<file path="config.mk">
export PLATFORM = ihp-sg13g2
export DESIGN_NAME = dmem_port
export DESIGN_NICKNAME = d
export VERILOG_FILES = /design/src/rtl/dmem_pkg.sv /design/src/rtl/dmem_wbuf.sv /design/src/rtl/dmem_port.sv
export SDC_FILE = /design/constraint.sdc
export NUM_CORES = 1
export LEC_CHECK = 0
export ABC_CLOCK_PERIOD_IN_PS = 4330
export BUFFER_PORTS_ARGS = -buffer_cell sg13g2_buf_2
export CORE_ASPECT_RATIO = 1.2
export CORE_MARGIN = 35
export CORE_UTILIZATION = 55
export DETAILED_ROUTE_END_ITERATION = 12
export GPL_ROUTABILITY_DRIVEN = 1
export PLACE_DENSITY = 0.81
export SYNTH_ARGS = -nofsm -noshare
export SYNTH_HDL_FRONTEND = slang
export SYNTH_SLANG_ARGS = --single-unit
</file>
<file path="constraint.sdc">
create_clock -name clk -period 4.33 [get_ports clk]
set_input_delay 0.866 -clock clk [delete_from_list [all_inputs] [get_ports clk]]
set_output_delay 0.866 -clock clk [all_outputs]
set_load 0.1 [all_outputs]
</file>
<file path="src/rtl/dmem_pkg.sv">
// Shared widths, write-buffer entry type and byte-mask helper for the data-memory port.
package dmem_pkg;

  localparam int unsigned DATA_W = 2 ** 5;
  localparam int unsigned BYTES  = DATA_W / 8;
  localparam int unsigned ADDR_W = 12;

  typedef struct packed {
    logic [ADDR_W-1:0] addr;
    logic [BYTES-1:0]  mask;
    logic [DATA_W-1:0] data;
  } wb_entry_t;

  function automatic logic [DATA_W-1:0] mask_expand(input logic [BYTES-1:0] be);
    logic [DATA_W-1:0] bits;
    bits = '0;
    for (int b = 0; b < int'(BYTES); b++) begin
      bits[8*b +: 8] = {8{be[b]}};
    end
    return bits;
  endfunction

endpackage

</file>
<file path="src/rtl/dmem_wbuf.sv">
// In-order store write buffer: circular FIFO, per-entry address match and, when
// DMEM_FWD_EN is defined, the oldest-to-youngest store-to-load forwarding merge.
module dmem_wbuf
  import dmem_pkg::*;
#(
  parameter int unsigned CACHE_DEEPTHE = ADDR_W,
  parameter int unsigned WB_DEPTH      = 4
) (
  input  logic                       clk,
  input  logic                       rst,
  input  logic                       push_i,
  input  logic [CACHE_DEEPTHE-1:0]   push_addr_i,
  input  logic [BYTES-1:0]           push_mask_i,
  input  logic [DATA_W-1:0]          push_data_i,
  input  logic                       pop_i,
  input  logic [CACHE_DEEPTHE-1:0]   lookup_addr_i,
  output logic [$clog2(WB_DEPTH):0]  count_o,
  output logic [CACHE_DEEPTHE-1:0]   head_addr_o,
  output logic [BYTES-1:0]           head_mask_o,
`ifdef DMEM_FWD_EN
  output logic [DATA_W-1:0]          head_data_o,
  output logic [BYTES-1:0]           fwd_mask_o,
  output logic [DATA_W-1:0]          fwd_data_o
`else
  output logic [DATA_W-1:0]          head_data_o,
  output logic                       hit_o
`endif
);

  localparam int unsigned PtrW = $clog2(WB_DEPTH);

  wb_entry_t           mem_q [WB_DEPTH];
  logic [PtrW-1:0]     head_q, head_d, tail_q, tail_d;
  logic [PtrW:0]       count_q, count_d;
  logic [WB_DEPTH-1:0] match;

  always_comb begin
    head_d  = pop_i ? head_q + 1'b1 : head_q;
    tail_d  = push_i ? tail_q + 1'b1 : tail_q;
    count_d = count_q + (PtrW+1)'(push_i) - (PtrW+1)'(pop_i);
  end

  always_ff @(posedge clk or posedge rst) begin
    if (rst) begin
      head_q  <= '0;
      tail_q  <= '0;
      count_q <= '0;
    end else begin
      head_q  <= head_d;
      tail_q  <= tail_d;
      count_q <= count_d;
    end
  end

  // Storage needs no reset: entries outside the valid window are never read.
  always_ff @(posedge clk) begin
    if (push_i) begin
      mem_q[tail_q] <= wb_entry_t'{addr: ADDR_W'(push_addr_i), mask: push_mask_i,
                                   data: push_data_i};
    end
  end

  // An entry is live when its distance from head is below count.
  always_comb begin
    match = '0;
    for (int i = 0; i < int'(WB_DEPTH); i++) begin
      match[i] = ({1'b0, PtrW'(PtrW'(i) - head_q)} < count_q) &&
                 (mem_q[i].addr == ADDR_W'(lookup_addr_i));
    end
  end

  assign count_o     = count_q;
  assign head_addr_o = CACHE_DEEPTHE'(mem_q[head_q].addr);
  assign head_mask_o = mem_q[head_q].mask;
  assign head_data_o = mem_q[head_q].data;

`ifdef DMEM_FWD_EN
  logic [PtrW-1:0] idx;

  // Walk from head so younger stores overwrite older bytes.
  always_comb begin
    fwd_mask_o = '0;
    fwd_data_o = '0;
    idx        = '0;
    for (int k = 0; k < int'(WB_DEPTH); k++) begin
      idx = head_q + PtrW'(k);
      if (match[idx]) begin
        for (int b = 0; b < int'(BYTES); b++) begin
          if (mem_q[idx].mask[b]) begin
            fwd_mask_o[b]         = 1'b1;
            fwd_data_o[8*b +: 8]  = mem_q[idx].data[8*b +: 8];
          end
        end
      end
    end
  end
`else
  assign hit_o = |match;
`endif

endmodule

</file>
<file path="src/rtl/dmem_port.sv">
// Data-memory port: load/store handshake, load-over-drain SRAM arbitration and load response.
// Define DMEM_FWD_EN for store-to-load forwarding; otherwise matching loads wait for the drain.
module dmem_port
  import dmem_pkg::*;
#(
  parameter int unsigned CACHE_WIDTHE  = 5,
  parameter int unsigned CACHE_DEEPTHE = 12,
  parameter int unsigned WB_DEPTH      = 4
) (
  input  logic                          clk,
  input  logic                          rst,
  input  logic                          iReqValid,
  output logic                          oReqReady,
  input  logic                          iReqWr,
  input  logic [CACHE_DEEPTHE-1:0]      iReqAddr,
  input  logic [2**CACHE_WIDTHE/8-1:0]  iReqMask,
  input  logic [2**CACHE_WIDTHE-1:0]    iReqData,
  output logic                          oRdValid,
  output logic [2**CACHE_WIDTHE-1:0]    oRdData,
  output logic                          oSramEn,
  output logic                          oSramWe,
  output logic [CACHE_DEEPTHE-1:0]      oSramAddr,
  output logic [2**CACHE_WIDTHE-1:0]    oSramMask,
  output logic [2**CACHE_WIDTHE-1:0]    oSramWdata,
  input  logic [2**CACHE_WIDTHE-1:0]    iSramRdata,
  output logic                          oWbEmpty
);

  localparam int unsigned CntW = $clog2(WB_DEPTH) + 1;

  logic [CntW-1:0]          count;
  logic [CACHE_DEEPTHE-1:0] head_addr;
  logic [BYTES-1:0]         head_mask;
  logic [DATA_W-1:0]        head_data;
  logic                     wb_full, load_ok, accept, load_acc, store_acc, drain;
  logic                     rd_valid_q;
  logic                     wb_empty_q, wb_empty_d;

`ifdef DMEM_FWD_EN
  logic [BYTES-1:0]  fwd_mask, fwd_mask_q;
  logic [DATA_W-1:0] fwd_data, fwd_data_q, fwd_bits;
`else
  logic              hit;
`endif

  dmem_wbuf #(
    .CACHE_DEEPTHE (CACHE_DEEPTHE),
    .WB_DEPTH      (WB_DEPTH)
  ) u_wbuf (
    .clk           (clk),
    .rst           (rst),
    .push_i        (store_acc),
    .push_addr_i   (iReqAddr),
    .push_mask_i   (iReqMask),
    .push_data_i   (iReqData),
    .pop_i         (drain),
    .lookup_addr_i (iReqAddr),
    .count_o       (count),
    .head_addr_o   (head_addr),
    .head_mask_o   (head_mask),
`ifdef DMEM_FWD_EN
    .head_data_o   (head_data),
    .fwd_mask_o    (fwd_mask),
    .fwd_data_o    (fwd_data)
`else
    .head_data_o   (head_data),
    .hit_o         (hit)
`endif
  );

  assign wb_full = (count == CntW'(WB_DEPTH));

`ifdef DMEM_FWD_EN
  assign load_ok = 1'b1;
`else
  assign load_ok = ~hit;
`endif

  always_comb begin
    oReqReady  = 1'b0;
    oSramEn    = 1'b0;
    oSramWe    = 1'b0;
    oSramAddr  = '0;
    oSramMask  = '0;
    oSramWdata = '0;
    if (!rst) begin
      oReqReady = iReqWr ? ~wb_full : load_ok;
    end
    accept    = iReqValid & oReqReady;
    load_acc  = accept & ~iReqWr;
    store_acc = accept & iReqWr;
    // A full buffer cannot accept a store, so it always frees a slot on a load-free cycle.
    drain     = ~load_acc & (count != '0) & (wb_full | ~accept);
    if (load_acc) begin
      oSramEn   = 1'b1;
      oSramAddr = iReqAddr;
    end else if (drain) begin
      oSramEn    = 1'b1;
      oSramWe    = 1'b1;
      oSramAddr  = head_addr;
      oSramMask  = mask_expand(head_mask);
      oSramWdata = head_data;
    end
    wb_empty_d = ~store_acc & ((count == '0) | ((count == CntW'(1)) & drain));
  end

  always_ff @(posedge clk or posedge rst) begin
    if (rst) begin
      rd_valid_q <= 1'b0;
      wb_empty_q <= 1'b1;
    end else begin
      rd_valid_q <= load_acc;
      wb_empty_q <= wb_empty_d;
    end
  end

`ifdef DMEM_FWD_EN
  always_ff @(posedge clk or posedge rst) begin
    if (rst) begin
      fwd_mask_q <= '0;
      fwd_data_q <= '0;
    end else if (load_acc) begin
      fwd_mask_q <= fwd_mask;
      fwd_data_q <= fwd_data;
    end
  end

  assign fwd_bits = mask_expand(fwd_mask_q);
  assign oRdData  = rd_valid_q ? ((iSramRdata & ~fwd_bits) | (fwd_data_q & fwd_bits)) : '0;
`else
  assign oRdData  = rd_valid_q ? iSramRdata : '0;
`endif

  assign oRdValid = rd_valid_q;
  assign oWbEmpty = wb_empty_q;

endmodule
</file>
==> run_summary.xml, run 1 <==
<?xml version="1.0" encoding="UTF-8"?>
<metrics>
  <group name="power">
    <metric name="leakagePower" unit="µW">0.804</metric>
    <metric name="power_density" unit="mW/mm²">424</metric>
    <metric name="vdd_ir_drop_max" unit="mV">5.04</metric>
  </group>
  <group name="finish">
    <metric name="layout-drive-gt1-share" unit="%">20.6</metric>
    <metric name="area_growth_syn_to_layout" unit="%">25.1</metric>
    <metric name="final_net_count" unit="">1254</metric>
    <metric name="post-route-util" unit="%">71.2</metric>
    <metric name="mostFrequentLayoutCell" unit="">sg13g2_dfrbpq_1</metric>
    <metric name="antenna_cells" unit="">0</metric>
    <metric name="most-common-layout-cells" unit="">sg13g2_dfrbpq_1, sg13g2_mux2_1, sg13g2_tiehi</metric>
  </group>
  <group name="grt">
    <metric name="first_pass_grt_wire_length" unit="µm">56600</metric>
    <metric name="antenna_found_initial" unit="">0</metric>
    <metric name="grt_use_total" unit="%">7.63</metric>
    <metric name="pin_count_of_the_biggest_net_entering_global_routing" unit="">9</metric>
    <metric name="grt_pass1_vias" unit="">7202</metric>
    <metric name="globalRouteOverflowTotal" unit="">0</metric>
  </group>
  <group name="timing">
    <metric name="setup-tns-final" unit="ns">0</metric>
    <metric name="maxSlewHeadroom" unit="%">82.3</metric>
    <metric name="period_minus_slack" unit="ns">3.61</metric>
    <metric name="grt_setup_unrepaired" unit="">false</metric>
    <metric name="timing.final.crit_share" unit="%">83.4</metric>
    <metric name="timing.fmax" unit="MHz">277</metric>
    <metric name="setup_viol" unit="">0</metric>
    <metric name="slew_limit_fails" unit="">0</metric>
    <metric name="final_critical_path_setup_slack" unit="ns">0.720</metric>
    <metric name="fanout_violations" unit="">0</metric>
    <metric name="finalClockSkew" unit="ns">0.00581</metric>
    <metric name="worstMarginPinSlew" unit="ns">0.445</metric>
    <metric name="finalHoldViolCount" unit="">0</metric>
  </group>
  <group name="synth">
    <metric name="syn-instance-count" unit="">771</metric>
    <metric name="synth.ff_latch_count" unit="">201</metric>
    <metric name="netlist_area" unit="mm²">0.0188</metric>
    <metric name="synth_largest_area_cell" unit="">sg13g2_dfrbpq_1</metric>
    <metric name="synthDominantCellAreaShare" unit="%">52.3</metric>
    <metric name="synth.distinct_cells" unit="">37</metric>
    <metric name="ys_top_cells_by_area" unit="">sg13g2_dfrbpq_1, sg13g2_mux2_1, sg13g2_mux4_1</metric>
    <metric name="ys_seq_area_share" unit="%">52.3</metric>
    <metric name="syn_area_per_cell" unit="µm²">24.4</metric>
    <metric name="ys_warn_count" unit="">1</metric>
  </group>
  <group name="die">
    <metric name="num_rows" unit="">52</metric>
    <metric name="tap-cell-count" unit="">0</metric>
    <metric name="floorplan.initialDensity" unit="%">56.9</metric>
    <metric name="die_width" unit="µm">239</metric>
    <metric name="design.core.area" unit="mm²">0.0331</metric>
    <metric name="pin_count" unit="">197</metric>
    <metric name="fp.dieArea" unit="mm²">0.0652</metric>
    <metric name="die_y" unit="µm">273</metric>
  </group>
  <group name="routing">
    <metric name="wl" unit="µm">38400</metric>
    <metric name="antenna_violating_nets_post_route" unit="">0</metric>
    <metric name="route.vias.total" unit="">6616</metric>
    <metric name="route.detailed.drc" unit="">0</metric>
    <metric name="route.detailed.vias_per_inst" unit="">5.65</metric>
    <metric name="drt-wirelength-per-cell" unit="µm">32.7</metric>
    <metric name="dr.pass1.iters" unit="">4</metric>
    <metric name="drt-initial-drc-count" unit="">285</metric>
    <metric name="metal3RoutedLength" unit="µm">15100</metric>
    <metric name="wl_metal4" unit="µm">441</metric>
    <metric name="wl_metal2" unit="µm">22800</metric>
  </group>
  <group name="clock_network">
    <metric name="worstSkewPairLatency" unit="ns">0.30</metric>
    <metric name="clk_pin_slew_worst_paths" unit="ns">0.03</metric>
    <metric name="cts_post_setup_buffers_inserted" unit="">0</metric>
    <metric name="hold_buf_cts" unit="">0</metric>
    <metric name="clock_tree.htree_level_count" unit="">2</metric>
    <metric name="cts_tree" unit="">done</metric>
    <metric name="cts_made_buffers" unit="">31</metric>
    <metric name="cts.repair.resized" unit="">0</metric>
    <metric name="clock_tree.root_cell" unit="">sg13g2_buf_8</metric>
    <metric name="clock_sink_count" unit="">201</metric>
    <metric name="cts.path.max_buffers" unit="">3</metric>
  </group>
  <group name="setup_path">
    <metric name="start_kind" unit="">input pin</metric>
    <metric name="worst-endpoint-required" unit="ns">3.46</metric>
    <metric name="worst_path_maximum_fanout" unit="">7</metric>
    <metric name="path_class" unit="">in2out</metric>
    <metric name="timing.critical_path.max_delay_family" unit="">buffers and inverters</metric>
    <metric name="path_buf_inv" unit="">6</metric>
    <metric name="slowest_stage_cell_crit_path" unit="">sg13g2_nor4_1</metric>
    <metric name="max_stage_delay" unit="ns">0.22</metric>
    <metric name="crit_top_cell" unit="">sg13g2_buf_2</metric>
    <metric name="worstPathCellList" unit="">buf_2 -&gt; buf_1 -&gt; xor2_1 -&gt; nor4_1 -&gt; and4_1 -&gt; a21oi_2 -&gt; and4_2 -&gt; nand2b_2 -&gt; inv_4 -&gt; buf_2 -&gt; buf_1 -&gt; and2_1 -&gt; buf_2</metric>
    <metric name="worst-endpoint-arrival" unit="ns">2.74</metric>
    <metric name="critical_path.endpoint_type" unit="">output pin</metric>
  </group>
  <group name="status">
    <metric name="run_status" unit="">complete, no violations</metric>
  </group>
  <group name="place">
    <metric name="placer_congestion_estimate" unit="">0.524</metric>
    <metric name="dp.final_hpwl" unit="µm">30600</metric>
    <metric name="port-buffer-count" unit="">196</metric>
    <metric name="post_place_setup_slack" unit="ns">0.719</metric>
  </group>
  <group name="run">
    <metric name="max-cap-violations" unit="">0</metric>
  </group>
  <group name="worst_hold_path">
    <metric name="path_class_of_the_lowest_slack_min_delay_path" unit="">reg2reg</metric>
  </group>
</metrics>
## metal layers
layer / vias to the layer above / GRT usage, % / part of all wire [%]
Metal5: - / 0 / 0
Metal4: 0 / 0.0400 / 1.1
Metal1: 3511 / - / -
Metal2: 3045 / 20.6 / 59
Metal3: 60 / 11.0 / 39
## final cells by class
| type | count | area, µm² |
|---|---|---|
| Clock buffer | 34 | 1430 |
| Clock inverter | 1 | 5.44 |
| Fill cell | 1371 | 9550 |
| Inverter | 9 | 54.4 |
| Multi-Input combinational cell | 465 | 7710 |
| Sequential cell | 201 | 9850 |
| Tie cell | 192 | 1390 |
| Timing Repair Buffer | 270 | 3130 |
## report_power, final
group | internal (µW) | switching (µW)
Combinational | 1830 | 2450
Clock | 1050 | 540
Sequential | 3740 | 390
## path summary, 6_finish.rpt
path                                       end           startpoint  cells after the start  slack [ns]
setup / recovery                oSramWdata[28]          iReqAddr[2]                     13        0.72
hold / removal             u_wbuf.mem_q[1][26]  u_wbuf.mem_q[1][26]                      1        0.31
setup reg to reg            u_wbuf.mem_q[0][0]    u_wbuf.count_o[0]                      9        2.20
hold reg to reg            u_wbuf.mem_q[1][26]  u_wbuf.mem_q[1][26]                      1        0.31
max in group asynchronous    u_wbuf.count_o[2]                  rst                      3        3.25
min in group asynchronous             oRdValid                  rst                      2        0.80
## state kept, by name, summed over array words and instances, names as in the netlist
signal	cells
u_wbuf.head_q	2
oRdValid	1
oWbEmpty	1
u_wbuf.mem_q	192
u_wbuf.tail_q	2
u_wbuf.count_o	3
## cell families (layout without fill, tap and decap cells)
family                 after synthesis  count (layout)  synth area share [%]
AND/OR/NAND/NOR                    140             140                  6.84
XOR/XNOR                            54              54                  4.16
flip-flops                         201             201                  52.3
multiplexers                       241             241                  28.3
other                                1             192                0.0385
buffers and inverters              104             314                  6.76
AO/OA/AOI/OAI                       30              30                  1.62
## cell usage after synthesis
master / instances
sg13g2_dfrbpq_1: 201
sg13g2_mux2_1: 193
sg13g2_and2_1: 72
sg13g2_mux4_1: 48
sg13g2_buf_1: 46
sg13g2_xnor2_1: 33
sg13g2_nand2_1: 28
sg13g2_xor2_1: 21
sg13g2_o21ai_1: 19
sg13g2_buf_8: 18
sg13g2_buf_2: 15
sg13g2_buf_4: 13
sg13g2_inv_1: 8
sg13g2_nand4_1: 8
sg13g2_nor2_1: 5
sg13g2_nor3_1: 5
sg13g2_a22oi_1: 4
sg13g2_a221oi_1: 3
sg13g2_and4_1: 3
sg13g2_buf_16: 3
sg13g2_nor2b_1: 3
sg13g2_nor4_1: 3
sg13g2_a21oi_1: 2
sg13g2_nand2b_1: 2
sg13g2_nand3_1: 2
sg13g2_or2_1: 2
sg13g2_a21o_1: 1
sg13g2_a21oi_2: 1
sg13g2_and4_2: 1
sg13g2_inv_4: 1
sg13g2_nand2_2: 1
sg13g2_nand2b_2: 1
sg13g2_nand3b_1: 1
sg13g2_nor2b_2: 1
sg13g2_nor3_2: 1
sg13g2_nor4_2: 1
sg13g2_tiehi: 1
## through the flow
| stage | power, µW | hold slack, ns | area, µm² | cells |
|---|---|---|---|---|
| after global placement | 8380 | 0.308 | 22100 | 1137 |
| final | 10000 | 0.314 | 23600 | 1172 |
| after CTS | 10100 | 0.318 | 23600 | 1172 |
| after floorplan | 7300 | 0.299 | 20200 | 962 |
| after global routing | 10400 | 0.323 | 23600 | 1172 |
| after detailed placement | 8440 | 0.309 | 22100 | 1137 |
Note: power is estimated with default switching activity, not from simulation.
==> run 2, diff against run 1 <==
Settings changed: ABC_CLOCK_PERIOD_IN_PS 4330 to 3000, CORE_UTILIZATION 55 to 51, PLACE_DENSITY 0.81 to 0.79.
Clock period 4.33 ns to 3 ns, I/O delays scaled along.
==> run_summary.xml, run 2 (synthesis gave the netlist of run 1 again) <==
<?xml version="1.0" encoding="UTF-8"?>
<metrics>
  <group name="status">
    <metric name="run_status" unit="">complete, no violations</metric>
  </group>
  <group name="die">
    <metric name="fp.dieArea" unit="mm²">0.0688</metric>
    <metric name="tap-cell-count" unit="">0</metric>
    <metric name="floorplan.initialDensity" unit="%">52.7</metric>
    <metric name="die_width" unit="µm">245</metric>
    <metric name="num_rows" unit="">54</metric>
    <metric name="die_y" unit="µm">281</metric>
    <metric name="pin_count" unit="">197</metric>
    <metric name="design.core.area" unit="mm²">0.0358</metric>
  </group>
  <group name="setup_path">
    <metric name="critical_path.endpoint_type" unit="">output pin</metric>
    <metric name="worst-endpoint-arrival" unit="ns">2.27</metric>
    <metric name="rr_worst_depth" unit="">8</metric>
    <metric name="worst_path_maximum_fanout" unit="">8</metric>
    <metric name="worst-endpoint-required" unit="ns">2.40</metric>
    <metric name="r2r-end" unit="">u_wbuf.mem_q[3][44]</metric>
    <metric name="start_kind" unit="">input pin</metric>
    <metric name="timing.rr.start" unit="">u_wbuf.count_o[1]</metric>
    <metric name="register_to_register_setup_slack" unit="ns">1.03</metric>
    <metric name="path_class" unit="">in2out</metric>
  </group>
  <group name="routing">
    <metric name="drt-wirelength-per-cell" unit="µm">33.4</metric>
    <metric name="route.vias.total" unit="">6740</metric>
    <metric name="wl" unit="µm">39700</metric>
    <metric name="dr.pass1.iters" unit="">5</metric>
    <metric name="route.detailed.vias_per_inst" unit="">5.68</metric>
    <metric name="antenna_violating_nets_post_route" unit="">0</metric>
    <metric name="route.detailed.drc" unit="">0</metric>
    <metric name="drt-initial-drc-count" unit="">386</metric>
  </group>
  <group name="clock_network">
    <metric name="cts_made_buffers" unit="">31</metric>
    <metric name="clk_pin_slew_worst_paths" unit="ns">0.03</metric>
    <metric name="worstSkewPairLatency" unit="ns">0.30</metric>
    <metric name="cts.path.max_buffers" unit="">3</metric>
    <metric name="clock_tree.root_cell" unit="">sg13g2_buf_8</metric>
    <metric name="clock_sink_count" unit="">201</metric>
    <metric name="cts_post_setup_buffers_inserted" unit="">0</metric>
    <metric name="cts_tree" unit="">done</metric>
    <metric name="hold_buf_cts" unit="">0</metric>
    <metric name="clock_tree.htree_level_count" unit="">2</metric>
  </group>
  <group name="place">
    <metric name="port-buffer-count" unit="">196</metric>
    <metric name="numPlacedInstances" unit="">1152</metric>
    <metric name="dp.final_hpwl" unit="µm">31800</metric>
    <metric name="post_place_setup_slack" unit="ns">0.0977</metric>
    <metric name="placer_congestion_estimate" unit="">0.523</metric>
  </group>
  <group name="timing">
    <metric name="finalClockSkew" unit="ns">0.00792</metric>
    <metric name="worstMarginPinSlew" unit="ns">0.574</metric>
    <metric name="timing.final.crit_share" unit="%">95.8</metric>
    <metric name="maxSlewHeadroom" unit="%">77.1</metric>
    <metric name="finalHoldViolCount" unit="">0</metric>
    <metric name="final_critical_path_setup_slack" unit="ns">0.127</metric>
    <metric name="period_minus_slack" unit="ns">2.87</metric>
    <metric name="timing.fmax" unit="MHz">348</metric>
    <metric name="fanout_violations" unit="">0</metric>
    <metric name="slew_limit_fails" unit="">0</metric>
    <metric name="setup_viol" unit="">0</metric>
    <metric name="grt_setup_unrepaired" unit="">false</metric>
  </group>
  <group name="finish">
    <metric name="post-route-util" unit="%">72.2</metric>
    <metric name="final_cells" unit="">1187</metric>
    <metric name="area_growth_syn_to_layout" unit="%">37.0</metric>
    <metric name="layout-drive-gt1-share" unit="%">21.4</metric>
    <metric name="most-common-layout-cells" unit="">sg13g2_dfrbpq_1, sg13g2_mux2_1, sg13g2_tiehi</metric>
    <metric name="largest_register_ffs" unit="">192</metric>
    <metric name="antenna_cells" unit="">0</metric>
    <metric name="final_net_count" unit="">1269</metric>
    <metric name="largest_register_by_flop_count" unit="">u_wbuf.mem_q</metric>
    <metric name="final.fill_count" unit="">1412</metric>
    <metric name="mostFrequentLayoutCell" unit="">sg13g2_dfrbpq_1</metric>
  </group>
  <group name="run">
    <metric name="max-cap-violations" unit="">0</metric>
  </group>
  <group name="power">
    <metric name="power_density" unit="mW/mm²">626</metric>
    <metric name="vdd_ir_drop_max" unit="mV">7.46</metric>
    <metric name="leakagePower" unit="µW">0.908</metric>
  </group>
  <group name="grt">
    <metric name="pin_count_of_the_biggest_net_entering_global_routing" unit="">9</metric>
    <metric name="grt_pass1_vias" unit="">7317</metric>
    <metric name="globalRouteOverflowTotal" unit="">0</metric>
    <metric name="grt_use_total" unit="%">7.45</metric>
    <metric name="antenna_found_initial" unit="">0</metric>
    <metric name="first_pass_grt_wire_length" unit="µm">58200</metric>
  </group>
  <group name="worst_hold_path">
    <metric name="hold_critical_path_depth" unit="">1</metric>
    <metric name="hp-start" unit="">u_wbuf.mem_q[0][28]</metric>
    <metric name="path_class_of_the_lowest_slack_min_delay_path" unit="">reg2reg</metric>
    <metric name="hold_path_end" unit="">u_wbuf.mem_q[0][28]</metric>
  </group>
</metrics>
## run 2: timing repair
action / 4_1_cts / 5_1_grt
gates resized for setup: 0 / 4
endpoints found under the hold margin: 0 / 0
setup endpoints to repair: 0 / 26
## run 2: per-stage QoR
stage / hold slack [ns] / cell area [µm²] / TNS (ns) / power [µW]
3_3_place_gp: 0.308 / 24400 / 0 / 13800
5_1_grt: 0.325 / 25800 / 0 / 16700
4_1_cts: 0.317 / 25800 / 0 / 16300
3_5_place_dp: 0.310 / 24400 / 0 / 13900
6_report: 0.315 / 25800 / 0 / 16200
2_1_floorplan: 0.299 / 20200 / -0.222 / 10500
## run 2: worst max path at each step
stage / slack [ns] / end / depth (start not counted) / from
3_3_place_gp: 0.1 / oSramAddr[11] / 11 / iReqAddr[5]
2_1_floorplan: -0.01 / oSramMask[10] / 11 / iReqAddr[10]
5_1_grt: 0.001 / oSramWdata[18] / 13 / iReqAddr[1]
6_report: 0.13 / oSramWdata[18] / 13 / iReqAddr[1]
3_5_place_dp: 0.1 / oSramAddr[11] / 11 / iReqAddr[4]
4_1_cts: 0.09 / oSramAddr[11] / 11 / iReqAddr[4]
## run 2: worst max-delay path: stages
cell	delay, ns
sg13g2_buf_2	0.09
sg13g2_buf_1	0.14
sg13g2_xnor2_1	0.13
sg13g2_nand4_1	0.21
sg13g2_nor4_2	0.16
sg13g2_o21ai_1	0.11
sg13g2_and4_2	0.14
sg13g2_nand2b_2	0.13
sg13g2_inv_4	0.05
sg13g2_buf_8	0.08
sg13g2_buf_1	0.15
sg13g2_and2_1	0.17
sg13g2_buf_16	0.11
## run 2: routing by layer
metal / GRT usage [%] / vias up / wire length, µm
Metal1: - / 3550 / -
Metal5: 0 / - / 0
Metal3: 10.5 / 96 / 15400
Metal2: 20.3 / 3094 / 23600
Metal4: 0.0504 / 0 / 651
## run 2: final cells by class
class	instances	area (µm²)	share of cell area (%)
multi-input combinational	465	7710	29.9
sequential	201	9850	38.2
tie	192	1390	5.40
clock inverter	1	5.44	0.0211
clock buffer	34	1430	5.55
timing repair buffer	285	5360	20.8
inverter	9	54.4	0.211
## run 2: report_power, final
group          internal, µW  switching [µW]  total [µW]
registers              5400             563        5960
clock network          1520             783        2300
logic                  4090            3810        7910
==> run 3, diff against run 2 <==
--- a/config.mk
+++ b/config.mk
@@ -17,2 +17,3 @@
 export SYNTH_HDL_FRONTEND = slang
+export SYNTH_HIERARCHICAL = 1
 export SYNTH_SLANG_ARGS = --single-unit
--- a/constraint.sdc
+++ b/constraint.sdc
@@ -3,2 +3,2 @@
 set_output_delay 0.6 -clock clk [all_outputs]
-set_load 0.1 [all_outputs]
+set_load 0.01 [all_outputs]
==> run_summary.xml, run 3 <==
<?xml version="1.0" encoding="UTF-8"?>
<metrics>
  <group name="worst_hold_path">
    <metric name="path_class_of_the_lowest_slack_min_delay_path" unit="">reg2reg</metric>
  </group>
  <group name="power">
    <metric name="fin_total_pwr" unit="µW">11900</metric>
    <metric name="vdd_ir_drop_max" unit="mV">5.00</metric>
    <metric name="power_density" unit="mW/mm²">523</metric>
    <metric name="leakagePower" unit="µW">0.953</metric>
  </group>
  <group name="finish">
    <metric name="final_net_count" unit="">1241</metric>
    <metric name="antenna_cells" unit="">0</metric>
    <metric name="finalInstanceArea" unit="mm²">0.0228</metric>
    <metric name="largest_register_ffs" unit="">192</metric>
    <metric name="most-common-layout-cells" unit="">sg13g2_buf_2, sg13g2_dfrbpq_1, sg13g2_mux2_1, sg13g2_tiehi, sg13g2_and2_1</metric>
    <metric name="layout-drive-gt1-share" unit="%">21.5</metric>
    <metric name="post-route-util" unit="%">64.6</metric>
    <metric name="largest_register_by_flop_count" unit="">u_wbuf/mem_q</metric>
    <metric name="area_growth_syn_to_layout" unit="%">24.1</metric>
  </group>
  <group name="place">
    <metric name="placer_congestion_estimate" unit="">0.645</metric>
    <metric name="dp.final_hpwl" unit="µm">31100</metric>
    <metric name="post_place_setup_slack" unit="ns">0.129</metric>
    <metric name="port-buffer-count" unit="">196</metric>
    <metric name="placed_area" unit="mm²">0.0213</metric>
  </group>
  <group name="timing">
    <metric name="finalHoldViolCount" unit="">0</metric>
    <metric name="setup_viol" unit="">0</metric>
    <metric name="setup-tns-final" unit="ns">0</metric>
    <metric name="fanout_violations" unit="">0</metric>
    <metric name="slew_limit_fails" unit="">0</metric>
    <metric name="worstMarginPinSlew" unit="ns">0.434</metric>
    <metric name="timing.final.crit_share" unit="%">95.2</metric>
    <metric name="period_minus_slack" unit="ns">2.86</metric>
    <metric name="final_critical_path_setup_slack" unit="ns">0.144</metric>
    <metric name="maxSlewHeadroom" unit="%">82.7</metric>
    <metric name="grt_setup_unrepaired" unit="">false</metric>
    <metric name="finalClockSkew" unit="ns">0.00524</metric>
    <metric name="timing.fmax" unit="MHz">350</metric>
  </group>
  <group name="synth">
    <metric name="syn_area_per_cell" unit="µm²">25.0</metric>
    <metric name="ys_seq_area_share" unit="%">53.6</metric>
    <metric name="ys_warn_count" unit="">4</metric>
    <metric name="synthDominantCellAreaShare" unit="%">53.6</metric>
    <metric name="synth.distinct_cells" unit="">31</metric>
    <metric name="netlist_area" unit="mm²">0.0184</metric>
    <metric name="synth_largest_area_cell" unit="">sg13g2_dfrbpq_1</metric>
    <metric name="synth.ff_latch_count" unit="">201</metric>
    <metric name="most_frequent_cell_after_synthesis" unit="">sg13g2_dfrbpq_1</metric>
    <metric name="dominantRegCellSynth" unit="">sg13g2_dfrbpq_1</metric>
    <metric name="synth.top_cells.by_count" unit="">sg13g2_dfrbpq_1, sg13g2_mux2_1, sg13g2_and2_1</metric>
    <metric name="ys_top_cells_by_area" unit="">sg13g2_dfrbpq_1, sg13g2_mux2_1, sg13g2_mux4_1</metric>
    <metric name="syn-instance-count" unit="">735</metric>
  </group>
  <group name="setup_path">
    <metric name="path_buf_inv" unit="">4</metric>
    <metric name="slowest_stage_cell_crit_path" unit="">sg13g2_buf_1</metric>
    <metric name="worst-endpoint-arrival" unit="ns">2.26</metric>
    <metric name="path_class" unit="">reg2out</metric>
    <metric name="worst_path_maximum_fanout" unit="">8</metric>
    <metric name="critical_path.endpoint_type" unit="">output pin</metric>
    <metric name="crit_top_cell" unit="">sg13g2_buf_1</metric>
    <metric name="max_stage_delay" unit="ns">0.43</metric>
    <metric name="worst-endpoint-required" unit="ns">2.40</metric>
    <metric name="timing.critical_path.max_delay_family" unit="">buffers and inverters</metric>
    <metric name="start_kind" unit="">flop</metric>
    <metric name="worstPathCellList" unit="">buf_1 -&gt; buf_1 -&gt; buf_1 -&gt; mux4_1 -&gt; a21o_1 -&gt; buf_2</metric>
    <metric name="register_to_register_setup_slack" unit="ns">0.96</metric>
  </group>
  <group name="die">
    <metric name="fp.dieArea" unit="mm²">0.0676</metric>
    <metric name="pin_count" unit="">197</metric>
    <metric name="die_width" unit="µm">243</metric>
    <metric name="design.core.area" unit="mm²">0.0353</metric>
    <metric name="tap-cell-count" unit="">0</metric>
    <metric name="die_y" unit="µm">278</metric>
    <metric name="num_rows" unit="">54</metric>
    <metric name="floorplan.initialDensity" unit="%">52.1</metric>
  </group>
  <group name="routing">
    <metric name="drt-wirelength-per-cell" unit="µm">33.5</metric>
    <metric name="route.detailed.drc" unit="">0</metric>
    <metric name="route.vias.total" unit="">6476</metric>
    <metric name="wl" unit="µm">38800</metric>
    <metric name="drt-initial-drc-count" unit="">270</metric>
    <metric name="route.detailed.vias_per_inst" unit="">5.59</metric>
    <metric name="antenna_violating_nets_post_route" unit="">0</metric>
    <metric name="dr.pass1.iters" unit="">4</metric>
  </group>
  <group name="clock_network">
    <metric name="worstSkewPairLatency" unit="ns">0.30</metric>
    <metric name="cts.repair.resized" unit="">0</metric>
    <metric name="cts_tree" unit="">done</metric>
    <metric name="clock_tree.htree_level_count" unit="">2</metric>
    <metric name="cts.path.max_buffers" unit="">3</metric>
    <metric name="clock_tree.root_cell" unit="">sg13g2_buf_8</metric>
    <metric name="clock_sink_count" unit="">201</metric>
    <metric name="cts_made_buffers" unit="">31</metric>
    <metric name="clk_pin_slew_worst_paths" unit="ns">0.03</metric>
  </group>
  <group name="grt">
    <metric name="antenna_found_initial" unit="">0</metric>
    <metric name="globalRouteOverflowTotal" unit="">0</metric>
    <metric name="pin_count_of_the_biggest_net_entering_global_routing" unit="">9</metric>
    <metric name="grt_use_total" unit="%">7.37</metric>
    <metric name="grt_pass1_vias" unit="">7095</metric>
    <metric name="first_pass_grt_wire_length" unit="µm">56000</metric>
  </group>
  <group name="run">
    <metric name="max-cap-violations" unit="">0</metric>
  </group>
  <group name="status">
    <metric name="run_status" unit="">complete, no violations</metric>
  </group>
</metrics>
## run 3: cell types whose count changed after synthesis, moves of 6 or more
| cell | previous run | this run |
|---|---|---|
| sg13g2_nand3_1 | 2 | 8 |
| sg13g2_buf_1 | 46 | 40 |
| sg13g2_o21ai_1 | 19 | 5 |
| sg13g2_buf_4 | 13 | 6 |
| sg13g2_and2_1 | 72 | 81 |
| sg13g2_buf_8 | 18 | 12 |
| sg13g2_nand2_1 | 28 | 3 |
| sg13g2_a21o_1 | 1 | 12 |
## run 3: cell families (layout without fill, tap and decap cells)
group           count (synthesis)  after routing  synth area share (%)
flops                         201            201                  53.6
compound gates                 25             25                  1.50
xor+xnor                       56             56                  4.43
simple gates                  126            126                  6.68
other cells                     1            192                0.0395
mux                           240            240                  28.9
buf+inv                        86            319                  4.83
## run 3: report_power, final
part / internal (µW) / switching (µW) / total, µW
Combinational: 2200 / 1510 / 3720
Clock: 1520 / 774 / 2290
Sequential: 5360 / 543 / 5910
## run 3: metal layers
layer | up-vias | GRT usage, % | wire [µm]
Metal3 | 67 | 12.4 | 18400
Metal5 | - | 0 | 0
Metal1 | 3471 | - | -
Metal2 | 2938 | 17.3 | 19800
Metal4 | 0 | 0.267 | 685
## run 3: per-stage QoR
step           std cells  hold WS (ns)
6_report            1159         0.314
5_1_grt             1159         0.323
3_3_place_gp        1121         0.308
2_1_floorplan        926         0.299
3_5_place_dp        1121         0.310
4_1_cts             1156         0.318
## run 3: path summary, 6_finish.rpt
kind                                     from                  to  cells after the start
hold reg to reg            u_wbuf/mem_q[2][1]  u_wbuf/mem_q[2][1]                      1
max in group asynchronous                 rst   u_wbuf/count_o[0]                      2
setup reg to reg             u_wbuf/head_q[1]   u_wbuf/count_o[1]                     12
min in group asynchronous                 rst            oWbEmpty                      2
setup / recovery             u_wbuf/head_q[0]       oSramAddr[11]                      6
hold / removal             u_wbuf/mem_q[2][1]  u_wbuf/mem_q[2][1]                      1
## run 3: area by class of cell
type,instances,area (µm²)
inverter,8,45.4
sequential,201,9850
timing repair buffer,276,2440
fill,1636,12500
multi-input combinational,447,7630
tie,192,1390
clock inverter,1,5.44
clock buffer,34,1430
## run 3: what timing repair did
item                                    in CTS  in global routing
setup buffers                                0                  3
hold buffers                                 0                  0
endpoints found under the setup margin       0                 22
